### src/rtl/coherence_ctrl.sv
// Coherence controller for two snooping data caches that share one RAM port.
// Serialises write-backs and BusRd/BusRdX, moving two-word blocks cache-to-cache or RAM-to-cache.
module coherence_ctrl (
    input  logic             CLK,
    input  logic             nRST,
    input  logic [1:0]       dREN,
    input  logic [1:0]       dWEN,
    input  logic [1:0][31:0] daddr,
    input  logic [1:0][31:0] dstore,
    input  logic [1:0]       cctrans,
    input  logic [1:0]       ccwrite,
    output logic [1:0]       dwait,
    output logic [1:0][31:0] dload,
    output logic [1:0]       ccwait,
    output logic [1:0]       ccinv,
    output logic [1:0][31:0] ccsnoopaddr,
    output logic             ramREN,
    output logic             ramWEN,
    output logic [31:0]      ramaddr,
    output logic [31:0]      ramstore,
    input  logic [31:0]      ramload,
    input  logic [1:0]       ramstate
);

    localparam int unsigned DW         = 32;
    localparam logic [1:0]  RAM_ACCESS = 2'd2;

    typedef enum logic [3:0] {
        IDLE,
        WB,
        SNOOP1,
        SNOOP2,
        XFER1,
        XFER2,
        RAMRD1,
        RAMRD2,
        DONE
    } state_e;

    state_e          state_q, state_d;
    logic            last_q, last_d;
    logic            r_q, r_d;
    logic            inv_q, inv_d;
    logic [DW-1:0]   addr_q, addr_d;

    logic            snp;
    logic            ram_acc;
    logic [1:0]      wb_req;
    logic [1:0]      co_req;
    logic [1:0]      arb_req;
    logic            win;
    logic [DW-1:0]   word_addr;

    // Round-robin arbitration; write-backs shadow coherence requests entirely
    always_comb begin
        wb_req  = dWEN & ~cctrans;
        co_req  = dREN & cctrans;
        arb_req = (wb_req != 2'b00) ? wb_req : co_req;
        win     = (arb_req == 2'b11) ? ~last_q : arb_req[1];
    end

    always_comb begin
        snp       = ~r_q;
        ram_acc   = (ramstate == RAM_ACCESS);
        word_addr = ((state_q == XFER2) || (state_q == RAMRD2)) ? (addr_q | DW'(4)) : addr_q;
    end

    always_ff @(posedge CLK or negedge nRST) begin
        if (!nRST) begin
            state_q <= IDLE;
            last_q  <= 1'b1;
            r_q     <= 1'b0;
            inv_q   <= 1'b0;
            addr_q  <= '0;
        end else begin
            state_q <= state_d;
            last_q  <= last_d;
            r_q     <= r_d;
            inv_q   <= inv_d;
            addr_q  <= addr_d;
        end
    end

    // Next state and cycle outputs; a word completes only on a RAM ACCESS cycle
    always_comb begin
        state_d     = state_q;
        last_d      = last_q;
        r_d         = r_q;
        inv_d       = inv_q;
        addr_d      = addr_q;
        dwait       = 2'b11;
        dload       = '0;
        ccwait      = 2'b00;
        ccinv       = 2'b00;
        ccsnoopaddr = '0;
        ramREN      = 1'b0;
        ramWEN      = 1'b0;
        ramaddr     = '0;
        ramstore    = '0;

        if ((state_q != IDLE) && (state_q != WB)) begin
            ccwait[snp]      = 1'b1;
            ccsnoopaddr[snp] = addr_q;
        end

        case (state_q)
            IDLE: begin
                if (wb_req != 2'b00) begin
                    r_d     = win;
                    last_d  = win;
                    state_d = WB;
                end else if (co_req != 2'b00) begin
                    r_d     = win;
                    last_d  = win;
                    inv_d   = ccwrite[win];
                    addr_d  = {daddr[win][DW-1:3], 3'b000};
                    state_d = SNOOP1;
                end
            end
            WB: begin
                ramWEN     = 1'b1;
                ramaddr    = daddr[r_q];
                ramstore   = dstore[r_q];
                dwait[r_q] = ~ram_acc;
                if (!dWEN[r_q]) begin
                    state_d = IDLE;
                end
            end
            SNOOP1: begin
                state_d = SNOOP2;
            end
            SNOOP2: begin
                state_d = ccwrite[snp] ? XFER1 : RAMRD1;
            end
            XFER1, XFER2: begin
                ramWEN     = dWEN[snp];
                ramaddr    = word_addr;
                ramstore   = dstore[snp];
                dload[r_q] = dstore[snp];
                if (state_q == XFER2) begin
                    ccinv[snp] = inv_q;
                end
                if (ram_acc && dWEN[snp]) begin
                    dwait   = 2'b00;
                    state_d = (state_q == XFER1) ? XFER2 : DONE;
                end
            end
            RAMRD1, RAMRD2: begin
                ramREN     = 1'b1;
                ramaddr    = word_addr;
                dload[r_q] = ramload;
                if (ram_acc) begin
                    dwait[r_q] = 1'b0;
                    state_d    = (state_q == RAMRD1) ? RAMRD2 : DONE;
                end
            end
            DONE: begin
                state_d = IDLE;
            end
            default: begin
                state_d = IDLE;
            end
        endcase
    end

endmodule

### config.mk
export PLATFORM = ihp-sg13g2
export DESIGN_NAME = coherence_ctrl
export DESIGN_NICKNAME = d
export VERILOG_FILES = /design/src/rtl/coherence_ctrl.sv
export SDC_FILE = /design/constraint.sdc
export NUM_CORES = 1
export LEC_CHECK = 0
export BUFFER_PORTS_ARGS = -buffer_cell sg13g2_buf_2
export CORE_ASPECT_RATIO = 0.7
export CORE_UTILIZATION = 49
export CTS_CLUSTER_DIAMETER = 60
export DETAILED_ROUTE_END_ITERATION = 10
export PLACE_DENSITY_LB_ADDON = 0.15
export SYNTH_ARGS = -nofsm -noshare
export SYNTH_HDL_FRONTEND = slang
export SYNTH_SLANG_ARGS = --single-unit
### constraint.sdc
create_clock -name CLK -period 3.1 [get_ports CLK]
set_clock_uncertainty 0.05 [all_clocks]
set_input_delay 0.62 -clock CLK [delete_from_list [all_inputs] [get_ports CLK]]
set_output_delay 0.62 -clock CLK [all_outputs]
set_load 0.05 [all_outputs]
### ihp-sg13g2_excerpts/config.mk
# From ihp-sg13g2/config.mk (excerpt)
# A value set with ?= is a default, which the design's own settings replace.
export DONT_USE_CELLS += \
sg13g2_lgcp_1 \
sg13g2_sighold \
sg13g2_slgcp_1 \
sg13g2_dfrbp_2
export IO_PLACER_V ?= Metal2
export IO_PLACER_H ?= Metal3
export CORE_MARGIN ?= 17.5
export PLACE_DENSITY ?= 0.65
export MIN_ROUTING_LAYER    ?= Metal2
export MAX_ROUTING_LAYER    ?= Metal5
### ihp-sg13g2_excerpts/tech.lef
# From ihp-sg13g2/lef/sg13g2_tech.lef (excerpt)
LAYER Metal2
  TYPE ROUTING ;
  DIRECTION VERTICAL ;
  PITCH 0.48 ;
  WIDTH 0.20 ;
END Metal2
LAYER Metal3
  TYPE ROUTING ;
  DIRECTION HORIZONTAL ;
  PITCH 0.42 ;
  WIDTH 0.20 ;
END Metal3
LAYER Metal4
  TYPE ROUTING ;
  DIRECTION VERTICAL ;
  PITCH 0.48 ;
  WIDTH 0.20 ;
END Metal4
LAYER Metal5
  TYPE ROUTING ;
  DIRECTION HORIZONTAL ;
  PITCH 0.42 ;
  WIDTH 0.20 ;
END Metal5
# From ihp-sg13g2/lef/sg13g2_stdcell.lef (excerpt)
SITE CoreSite
  CLASS CORE ;
  SIZE 0.48 BY 3.78 ;
END CoreSite
### ihp-sg13g2_excerpts/setRC.tcl
# From ihp-sg13g2/setRC.tcl (excerpt)
# Resistance in kohm and capacitance in pF, per um of wire. Final timing uses extracted values instead.
set_layer_rc -layer Metal2 -resistance 2.53519E-03 -capacitance 1.69121E-04
set_layer_rc -layer Metal3 -resistance 1.54329E-03 -capacitance 1.82832E-04
set_layer_rc -layer Metal4 -resistance 6.31424E-04 -capacitance 1.66454E-04
set_layer_rc -layer Metal5 -resistance 6.84051E-04 -capacitance 8.57431E-05
set_wire_rc -signal -resistance 2.07259E-03 -capacitance 1.73072E-04
set_wire_rc -clock -resistance 2.48603E-03 -capacitance 1.44812E-04
### ihp-sg13g2_excerpts/cells.lib
/* Parts of the Liberty data used for synthesis and timing (excerpt, values as in the source).
   Cells: for some kinds of gate, the type with the most total area after synthesis of run 1. Some
   cells of the worst setup path after layout of run 1 are included. Delay tables are given for some
   arcs of that path. Where several tables fit an arc's edges, the slowest sets its delay; tables
   that set no delay on this path are left out. The other tables are samples, cut to their first
   index points. Everything else is left out. */
/* ihp-sg13g2/lib/sg13g2_stdcell_typ_1p20V_25C.lib */
library (sg13g2_stdcell_typ_1p20V_25C) {
  delay_model : table_lookup;
  capacitive_load_unit (1,pf);
  leakage_power_unit : "1pW";
  time_unit : "1ns";
  voltage_unit : "1V";
  nom_temperature : 25;
  nom_voltage : 1.2;
  operating_conditions (sg13g2_stdcell_typ_1p20V_25C) {
    process : 1;
    temperature : 25;
    voltage : 1.2;
  }
  lu_table_template (TIMING_DELAY_7x7ds1) {
    variable_1 : input_net_transition;
    variable_2 : total_output_net_capacitance;
  }
  power_lut_template (passive_POWER_7x1ds1) {
    variable_1 : input_transition_time;
  }
  cell (sg13g2_a22oi_1) {
    area : 10.8486;
    cell_leakage_power : 138.865;
    pin (Y) {
      direction : "output";
      function : "!((A1*A2)+(B1*B2))";
      timing () {
        related_pin : "A2";
        timing_sense : negative_unate;
        timing_type : combinational;
        when : "(A1 * B1)";
        cell_fall (TIMING_DELAY_7x7ds1) {
          index_1 ("0.0186, 0.0966, 0.174, 0.3294, 0.6408, 1.263, 2.5074");
          index_2 ("0.001, 0.0234, 0.039, 0.0648, 0.108, 0.18, 0.3");
          values ( \
            "0.0483823, 0.143352, 0.207556, 0.313234, 0.489833, 0.783476, 1.27286", \
            "0.0785711, 0.180684, 0.24529, 0.35105, 0.527692, 0.821877, 1.31111", \
            "0.0991092, 0.213344, 0.280313, 0.387183, 0.563914, 0.857796, 1.34772", \
            "0.128457, 0.267354, 0.341973, 0.455268, 0.635353, 0.929886, 1.41931", \
            "0.169431, 0.35269, 0.443231, 0.572798, 0.768603, 1.07312, 1.56514", \
            "0.22376, 0.479604, 0.596449, 0.759849, 0.99071, 1.33081, 1.84813", \
            "0.296955, 0.653392, 0.818748, 1.03711, 1.3335, 1.7479, 2.33821" \
          );
        }
      }
    }
    pin (A1) {
      direction : "input";
      capacitance : 0.00310361;
    }
    pin (A2) {
      direction : "input";
      capacitance : 0.00309569;
    }
    pin (B1) {
      direction : "input";
      capacitance : 0.00303787;
    }
    pin (B2) {
      direction : "input";
      capacitance : 0.00301539;
    }
  }
  cell (sg13g2_dfrbpq_1) {
    area : 48.9888;
    cell_leakage_power : 510.516;
    pin (Q) {
      direction : "output";
      function : "IQ";
    }
    pin (CLK) {
      direction : "input";
      capacitance : 0.00276968;
      internal_power () {
        rise_power (passive_POWER_7x1ds1) {
          index_1 ("0.0186, 0.0966");
          values ( \
            "0.0110468, 0.0106605" \
          );
        }
      }
    }
    pin (D) {
      direction : "input";
      capacitance : 0.00141962;
    }
    pin (RESET_B) {
      direction : "input";
      capacitance : 0.00508666;
    }
    ff (IQ,IQN) {
      clear : "RESET_B'";
      clocked_on : "CLK";
      next_state : "D";
    }
  }
  cell (sg13g2_inv_1) {
    area : 5.4432;
    pin (Y) {
      direction : "output";
      function : "!(A)";
      timing () {
        related_pin : "A";
        timing_sense : negative_unate;
        timing_type : combinational;
        cell_rise (TIMING_DELAY_7x7ds1) {
          index_1 ("0.0186, 0.0966, 0.174, 0.3294, 0.6408, 1.263, 2.5074");
          index_2 ("0.001, 0.0234, 0.039, 0.0648, 0.108, 0.18, 0.3");
          values ( \
            "0.0205647, 0.0848969, 0.128137, 0.199515, 0.318905, 0.518173, 0.849492", \
            "0.0398334, 0.127379, 0.172342, 0.243951, 0.363448, 0.563548, 0.894211", \
            "0.0494593, 0.16103, 0.211237, 0.285953, 0.405855, 0.604919, 0.93662", \
            "0.06145, 0.213087, 0.276414, 0.363301, 0.491278, 0.693125, 1.02497", \
            "0.0755205, 0.288689, 0.374069, 0.487653, 0.64212, 0.86334, 1.20383", \
            "0.0904964, 0.386189, 0.508826, 0.663145, 0.869187, 1.1435, 1.52963", \
            "0.103076, 0.507299, 0.680755, 0.904929, 1.19043, 1.56201, 2.05537" \
          );
        }
      }
    }
    pin (A) {
      direction : "input";
      capacitance : 0.00286745;
    }
  }
  cell (sg13g2_mux2_1) {
    area : 18.144;
    cell_leakage_power : 246.339;
    pin (X) {
      direction : "output";
      function : "(!S*A0)+(S*A1)";
    }
    pin (A0) {
      direction : "input";
      capacitance : 0.00278055;
    }
    pin (A1) {
      direction : "input";
      capacitance : 0.00288461;
    }
    pin (S) {
      direction : "input";
      capacitance : 0.00505031;
    }
  }
  cell (sg13g2_nand2b_1) {
    area : 9.072;
    cell_leakage_power : 128.618;
    pin (Y) {
      direction : "output";
      function : "!(!A_N*B)";
    }
    pin (A_N) {
      direction : "input";
      capacitance : 0.00224218;
    }
    pin (B) {
      direction : "input";
      capacitance : 0.00302537;
    }
  }
  cell (sg13g2_nor3_1) {
    area : 9.072;
    cell_leakage_power : 95.0841;
    pin (Y) {
      direction : "output";
      function : "!(A+B+C)";
    }
    pin (A) {
      direction : "input";
      capacitance : 0.00301098;
    }
    pin (B) {
      direction : "input";
      capacitance : 0.00302226;
    }
    pin (C) {
      direction : "input";
      capacitance : 0.00289876;
    }
  }
}
After elaboration in Yosys (flattened, before gate mapping)
Index checks and enable logic that the tools add are counted.
{ "totals": {"out_inout_bits": 200, "inputBits": 172, "elab_cells": 103, "register_bits": 36} }
{ "classes": {"magnitude_cmp": 5, "n_eq_ne": 14, "n_reduce_logical": 16, "n_mux": 50, "bitwise": 13} }
{ "ops": {"columns": ["op", "count"], "rows": [
  ["two-way mux 32 bit", 10],
  ["bitwise AND 64 bit", 3],
  ["one-hot mux 32 bit (2 select lines)", 2],
  ["one-hot mux 64 bit (2 select lines)", 1],
  ["demux 32 bit (select 1 bit)", 2],
  ["two-way mux 64 bit", 1],
  ["two-way mux 4 bit", 7],
  ["one-hot mux 4 bit (6 select lines)", 1],
  ["== test 4 x 3 -> 1 bit (second input constant)", 4],
  ["two-way mux 1 bit", 14],
  ["two-way mux 2 bit", 7],
  ["== test 4 x 2 -> 1 bit (second input constant)", 2],
  ["bitwise AND 2 bit", 3],
  ["< comparator 1 x 2 -> 1 bit (second input constant)", 3],
  ["!= test 2 bit (second input constant)", 3],
  ["one-hot mux 2 bit (3 select lines)", 1],
  ["nonzero test 2 bit", 3],
  ["== test 2 bit (second input constant)", 2],
  ["== test 4 x 1 -> 1 bit (second input constant)", 1],
  ["logical AND 1 bit", 4],
  ["logical NOT 4 bit", 1],
  ["!= test 4 x 1 -> 1 bit (second input constant)", 1],
  ["inverter 1 bit", 4],
  ["inverter 2 bit", 2],
  ["other kinds (13)", 16]
]} }

Longest topological paths before layout
Gate-level depths: netlist of run 1.
{ "depth": {"depth_word": 8, "ltp_mapped": 9} }

Worst setup path before layout of run 1
OpenSTA, ideal clock, no wires.
{ "synth_path": {"path_kind": "input to output", "start": "input dWEN[0]", "end": "output dwait[0]", "stages": 4, "arrival_ns": 1.215, "slack_ns": 1.215, "path_cell_list": "and2_1 a21oi_1 a221oi_1 o21ai_1"} }
{ "synth_via": {"elab_chain_cells": 5} }
{ "synth_rtl": {"columns": ["item", "line_no", "source"], "rows": [
  ["start, declared", "7", "input logic [1:0] dWEN,"],
  ["two-way mux 1 bit (not written as such) (2 in series)", "143", "if (ram_acc && dWEN[snp]) begin"],
  ["logical AND 1 bit", "143", null],
  ["two-way mux 2 bit", "143", null],
  ["one-hot mux 2 bit (3 select lines)", "106", "case (state_q)"],
  ["end, declared", "12", "output logic [1:0] dwait,"]
]} }
Every way passes these cells. The select of a mux whose other input is x is not followed.

Worst setup path after layout of run 1
{ "layout_path": {"start": "register state_q[2]", "end": "output ramaddr[25]"} }
{ "layout_via": {"elab_chain_cells": 3, "elab_cells_between_ends": 7, "cone_classes": "eq/ne: 5; mux: 1; reduce/logical: 1"} }
{ "layout_rtl": {"columns": ["item", "line_no", "source"], "rows": [
  ["start, declared", "40", "state_e state_q, state_d;"],
  ["start signal, assigned", "76", "state_q <= state_d;"],
  ["== test 4 x 3 -> 1 bit", "106", null],
  ["OR reduction 4 bit (no source line)", null, null],
  ["one-hot mux 32 bit (2 select lines) (*)", "106", null],
  ["end, declared", "19", "output logic [31:0] ramaddr,"]
]} }
Every way passes the cells marked *; elsewhere a longest branch is shown, timed or not.

Cells and area after synthesis of run 1, for the excerpt's cell types
{ "synth_cell_usage": {"columns": ["cell_type", "count", "area_um2"], "rows": [
  ["dfrbpq_1", 36, 1763.6],
  ["a22oi_1", 93, 1008.9],
  ["nand2b_1", 99, 898.1],
  ["mux2_1", 34, 616.9],
  ["nor3_1", 59, 535.2],
  ["inv_1", 62, 337.5],
  ["types not in the excerpt (22)", 336, 3398.4],
  ["total", 719, 8558.6]
]} }

Slew, load and delay along the final worst setup path of run 1
Extracted parasitics: loads include the wires, and delays are computed at the effective capacitance, not at the whole load.
{ "layout_path_start": {"path_kind": "register to output", "launch_clk_at_ns": 0.1688} }
{ "layout_path_arcs": {"columns": ["cell_type", "arc", "edge_in_out", "input_wire_delay_ns", "input_transition_ns", "load_cap_pF", "arc_delay_ns", "out_arrival_ns"], "rows": [
  ["dfrbpq_1", "CLK->Q", "rise->rise", 0.0000, 0.0266, 0.0352, 0.2581, 0.4269],
  ["nor2b_1", "B_N->Y", "rise->rise", 0.0001, 0.1479, 0.0101, 0.1732, 0.6003],
  ["buf_1", "A->X", "rise->rise", 0.0000, 0.1133, 0.0420, 0.2051, 0.8054],
  ["buf_1", "A->X", "rise->rise", 0.0008, 0.1762, 0.0399, 0.2168, 1.0230],
  ["buf_1", "A->X", "rise->rise", 0.0011, 0.1683, 0.0317, 0.1921, 1.2162],
  ["buf_1", "A->X", "rise->rise", 0.0005, 0.1354, 0.0319, 0.1834, 1.4001],
  ["a22oi_1", "A2->Y", "rise->fall", 0.0007, 0.1360, 0.0056, 0.1114, 1.5121],
  ["inv_1", "A->Y", "fall->rise", 0.0001, 0.0738, 0.0065, 0.0540, 1.5662],
  ["buf_2", "A->X", "rise->rise", 0.0001, 0.0433, 0.0540, 0.1480, 1.7142]
]} }
{ "layout_capture": {"arrival_ns": 1.7150, "t_required_ns": 2.4300, "slack_ns": 0.7150} }

==> results.sh, run 1 <==
export IMPL_totalNegativeSetupSlack_ns=0
export IMPL_syn_avg_cell_area_um2=11.9
export IMPL_synth_top_area_frac=0.206
export IMPL_drc=0
export IMPL_crit_path_start_kind="flip-flop"
export IMPL_routed_wl_um=31200
export IMPL_fin_crit_sh=0.769
export IMPL_instances_no_fill=1130
export IMPL_cp_end_kind="output port"
export IMPL_hold_ws_ns=0.259
export IMPL_die_area_mm2=0.0281
export IMPL_gp_congestion=0.628
export IMPL_die_x_um=193
export IMPL_place_inst=1117
export IMPL_drv_fanout=0
export IMPL_timing_final_ws_setup_ns=0.715
export IMPL_fin_area_mm2=0.0121
export IMPL_fmax_mhz=419
export IMPL_gr_total_overflow=0
export IMPL_crit_type="flip-flop to output port"
export IMPL_cts_sinks=36
export IMPL_multiInputGateArea_mm2=0.00559
export IMPL_synth_area_mm2=0.00856
export IMPL_grt_use_metal3=0.228
export IMPL_slew_headroom=0.866
export IMPL_post_drt_wl_per_cell_um=27.6
export IMPL_ios=372
export IMPL_synth_seq_cells=36
export IMPL_tightest_slew_ns=0.336
export IMPL_ys_warn_count=1
export IMPL_fillers=866
export IMPL_placed_cell_area_mm2=0.0119
export IMPL_synth_distinct_cells=28
export IMPL_use_metal2=0.342
export IMPL_gr_usage_metal4=0.00156
export IMPL_layout_common_cells="buf_2, buf_1, a21oi_1, nand2b_1, a22oi_1"
export IMPL_cts_hold_buffers_added=0
export IMPL_period_needed_ns=2.39
export IMPL_clockRootBuffer="buf_8"
export IMPL_n_antenna_cell=0
export IMPL_finalSetupViolations=0
export IMPL_first_pass_iters=4
export IMPL_grt_total_usage=0.140
export IMPL_syn_inst=719
export IMPL_maxCapViolCount=0
export IMPL_final_common_cell="buf_2"
export IMPL_vias=6836
export IMPL_hold_viol_final=0
export IMPL_yosysTopAreaCell="dfrbpq_1"
export IMPL_synth_area_top_cells="dfrbpq_1, a22oi_1, a21oi_1"
export IMPL_drv_slew=0
export IMPL_grt_max_degree=9
export IMPL_start_util=0.514
export IMPL_cts_setup_buffers=0
export IMPL_grt_pass1_wl_um=46200
export IMPL_required_ns=2.43
export IMPL_final_nets=1300
export IMPL_first_global_vias=6742
export IMPL_outcome="finished, final reports clean"
export IMPL_final_util=0.728
export IMPL_p_leak_nw=364
export IMPL_rsz0062_at_grt="no"
export IMPL_area_growth_pct=41.7
export IMPL_die_y_um=146
export IMPL_grt_busiest_layer="Metal2"
export IMPL_portBuffers=365
export IMPL_cts_htree_levels=3
export IMPL_cp_max_fo=8
export IMPL_tritoncts="done"
export IMPL_drt_initial_drc_count=483
export IMPL_hold_path_class="flip-flop to flip-flop"
export IMPL_coreArea_mm2=0.0167
export IMPL_tapCellCount=0
export IMPL_cts_buffer_depth=2
export IMPL_clk_pin_slew_ns=0.03
export IMPL_ir_drop_uv=14200
export IMPL_vias_per_cell=6.05
export IMPL_drive_gt1_frac=0.363
export IMPL_post_dp_hpwl_um=27100
export IMPL_antenna_found_initial=0
export IMPL_dp_slack_ns=0.919
export IMPL_worstSkewPairLatency_ns=0.17
export IMPL_seq_area_mm2=0.00176
export IMPL_totalPowerFinal_mw=6.54
export IMPL_ant_nets=0
export IMPL_numCtsBuffers=9
export IMPL_row_count=28
export IMPL_yosysSeqAreaShare=0.206
export IMPL_arrival_ns=1.72
export IMPL_ctsResizeCount=0
export IMPL_p_per_area_mw_per_mm2=540
[worst paths after layout]
check | start | to | slack (ns) | depth (start not counted)
setup / recovery | state_q[2] | ramaddr[25] | 0.71 | 8
hold / removal | inv_q | inv_q | 0.26 | 2
setup reg to reg | state_q[1] | addr_q[4] | 1.22 | 8
hold reg to reg | inv_q | inv_q | 0.26 | 2
max in group asynchronous | nRST | state_q[3] | 1.86 | 3
min in group asynchronous | nRST | addr_q[5] | 0.66 | 1
[metal layers]
metal   vias up  wire length, µm
Metal1     3403                -
Metal2     3193            15800
Metal3      236            14100
Metal4        4             1250
Metal5        -               18
[where the power goes]
part | internal (mW) | switching (mW)
sequential | 0.896 | 0.0943
clock | 0.217 | 0.130
combinational | 1.55 | 3.66
total | 2.66 | 3.88
[state kept, by name (all words and copies together) (netlist names)]
| name | flops |
|---|---|
| inv_q | 1 |
| state_q | 4 |
| addr_q | 29 |
| last_q | 1 |
| r_q | 1 |
[Yosys cell counts, drive strengths merged]
cell type / count
nor2b: 6
a22oi: 93
nor4: 1
and2: 6
nor2: 10
o21ai: 5
a21o: 1
nand2: 42
nor3: 60
nand3b: 1
nand3: 1
buf: 88
inv: 63
dfrbpq: 36
mux2: 34
a221oi: 34
and3: 2
a21oi: 136
nand2b: 99
tielo: 1
[final cells by class]
cell class,instances,share of cell area
clock buffer,9,0.0175
timing repair buffer,481,0.342
tie,6,0.00359
clock inverter,4,0.00180
sequential,36,0.145
multi-input combinational,531,0.461
inverter,63,0.0287
[worst max-delay path, stage by stage, from the launching register on]
cell and delay [ns]:
dfrbpq_1 0.26, nor2b_1 0.17, buf_1 0.21, buf_1 0.22, buf_1 0.19, buf_1 0.18, a22oi_1 0.11, inv_1 0.05
buf_2 0.15
[kinds of logic after synthesis]
logic type	after synthesis	share of synthesized area
other cells	1	0.000848
flops	36	0.206
buf+inv	151	0.141
compound gates	269	0.346
simple gates	228	0.235
mux	34	0.0721
(Power assumes the default switching activity.)
==> inputs of run 2 (changes only) <==
--- a/config.mk
+++ b/config.mk
@@ -7,7 +7,7 @@
 export LEC_CHECK = 0
 export BUFFER_PORTS_ARGS = -buffer_cell sg13g2_buf_2
 export CORE_ASPECT_RATIO = 0.7
-export CORE_UTILIZATION = 49
+export CORE_UTILIZATION = 46
 export CTS_CLUSTER_DIAMETER = 60
 export DETAILED_ROUTE_END_ITERATION = 10
 export PLACE_DENSITY_LB_ADDON = 0.15
==> constraint.sdc (replaced) <==
create_clock -name CLK -period 2.2 [get_ports CLK]
set_clock_uncertainty 0.05 [all_clocks]
set_input_delay 0.44 -clock CLK [delete_from_list [all_inputs] [get_ports CLK]]
set_output_delay 0.44 -clock CLK [all_outputs]
set_load 0.05 [all_outputs]
==> results.sh, run 2 (same netlist as run 1, synthesis figures left out) <==
export IMPL_antenna_found_initial=0
export IMPL_fmax_mhz=490
export IMPL_arrival_ns=1.55
export IMPL_crit_type="flip-flop to output port"
export IMPL_final_common_cell="buf_2"
export IMPL_grt_busiest_layer="Metal2"
export IMPL_fin_area_mm2=0.0123
export IMPL_die_area_mm2=0.0295
export IMPL_crit_path_start_kind="flip-flop"
export IMPL_p_per_area_mw_per_mm2=755
export IMPL_die_y_um=149
export IMPL_slew_headroom=0.864
export IMPL_drc=0
export IMPL_ir_drop_uv=19500
export IMPL_totalNegativeSetupSlack_ns=0
export IMPL_fillers=1013
export IMPL_tightest_slew_ns=0.340
export IMPL_portBuffers=365
export IMPL_start_util=0.480
export IMPL_post_drt_wl_per_cell_um=26.9
export IMPL_cts_sinks=36
export IMPL_grt_total_usage=0.132
export IMPL_cp_max_fo=8
export IMPL_cts_htree_levels=3
export IMPL_use_metal2=0.329
export IMPL_post_dp_hpwl_um=26900
export IMPL_die_x_um=198
export IMPL_largest_reg_flops=29
export IMPL_placed_cell_area_mm2=0.0120
export IMPL_dr_wl_metal4_um=1220
export IMPL_gp_congestion=0.628
export IMPL_ant_nets=0
export IMPL_metal2Wirelength_um=15800
export IMPL_drv_slew=0
export IMPL_cp_end_kind="output port"
export IMPL_ios=372
export IMPL_cts_buffer_depth=2
export IMPL_outcome="finished, final reports clean"
export IMPL_vias=6755
export IMPL_grt_max_degree=9
export IMPL_clk_pin_slew_ns=0.03
export IMPL_grt_use_metal3=0.212
export IMPL_drv_fanout=0
export IMPL_p_leak_nw=420
export IMPL_row_count=29
export IMPL_routed_wl_um=30900
export IMPL_clockRootBuffer="buf_8"
export IMPL_cts_setup_buffers=0
export IMPL_period_needed_ns=2.04
export IMPL_vias_per_cell=5.88
export IMPL_gr_total_overflow=0
export IMPL_fin_crit_sh=0.928
export IMPL_maxCapViolCount=0
export IMPL_first_pass_iters=4
export IMPL_regMostFlops="addr_q"
export IMPL_layout_common_cells="buf_2, buf_1, a21oi_1, nand2b_1, a22oi_1"
export IMPL_tapCellCount=0
export IMPL_drt_initial_drc_count=435
export IMPL_numCtsBuffers=9
export IMPL_hold_path_class="flip-flop to flip-flop"
export IMPL_drive_gt1_frac=0.368
export IMPL_instances_no_fill=1148
export IMPL_grt_pass1_wl_um=45500
export IMPL_tritoncts="done"
export IMPL_first_global_vias=6661
export IMPL_hold_viol_final=0
export IMPL_required_ns=1.71
export IMPL_rsz0062_at_grt="no"
export IMPL_gr_usage_metal4=0.000614
export IMPL_top_regs="addr_q (29), state_q (4)"
export IMPL_n_antenna_cell=0
export IMPL_worstSkewPairLatency_ns=0.17
export IMPL_final_nets=1318
export IMPL_totalPowerFinal_mw=9.27
export IMPL_cts_hold_buffers_added=0
export IMPL_place_inst=1135
export IMPL_finalSetupViolations=0
export IMPL_area_growth_pct=43.5
export IMPL_metal3_length_um=13800
export IMPL_coreArea_mm2=0.0178
-- run 2: changes by cell type in the layout (fill, tap and decap cells not counted) --
cell / change
nand2_2: +2
nand2_1: -2
buf_2: +10
buf_1: +8
-- run 2: cell type report --
type                            count  area [µm²]  area share
Clock buffer                        9         212      0.0173
Clock inverter                      4        21.8     0.00177
Inverter                           63         348      0.0284
Multi-Input combinational cell    531        5590       0.455
Sequential cell                    36        1760       0.144
Tie cell                            6        43.5     0.00354
Timing Repair Buffer              499        4300       0.350
-- run 2: report_power, final --
group | switching (mW) | internal (mW)
Combinational | 5.15 | 2.25
Sequential | 0.132 | 1.26
Clock | 0.173 | 0.305
Total | 5.45 | 3.82
-- run 2: path summary, 6_finish.rpt --
path                       cells after the start       start         end  slack (ns)
max in group asynchronous                      3        nRST  addr_q[18]        1.16
min in group asynchronous                      1        nRST  addr_q[14]        0.46
setup reg to reg                               8  state_q[1]  addr_q[20]        0.36
hold reg to reg                                2       inv_q       inv_q        0.26
setup / recovery                               6  state_q[2]  ramaddr[6]        0.16
hold / removal                                 2       inv_q       inv_q        0.26
-- run 2: metrics by stage --
step,setup slack [ns],hold WS (ns),utilization
after detailed placement,0.306,0.248,0.675
after global placement,0.375,0.244,0.675
after CTS,0.120,0.255,0.688
final,0.159,0.256,0.689
after floorplan,0.537,0.224,-
after global routing,0.0287,0.272,0.689
-- run 2: per-layer routing --
layer / vias up / part of all wire
Metal5: - / 0
Metal4: 0 / 0.039
Metal3: 224 / 0.45
Metal2: 3101 / 0.51
Metal1: 3430 / -
-- run 2: worst max-delay path: stages (launching register included) --
cell and delay (ns):
dfrbpq_1 0.26, nor2b_1 0.35, buf_1 0.24, buf_1 0.21, a22oi_1 0.12, inv_1 0.05
buf_2 0.15
-- run 2: what timing repair did --
item                                   CTS  global route
endpoints found under the hold margin    0             0
setup endpoints to repair                0            13
resized for setup                        0             2
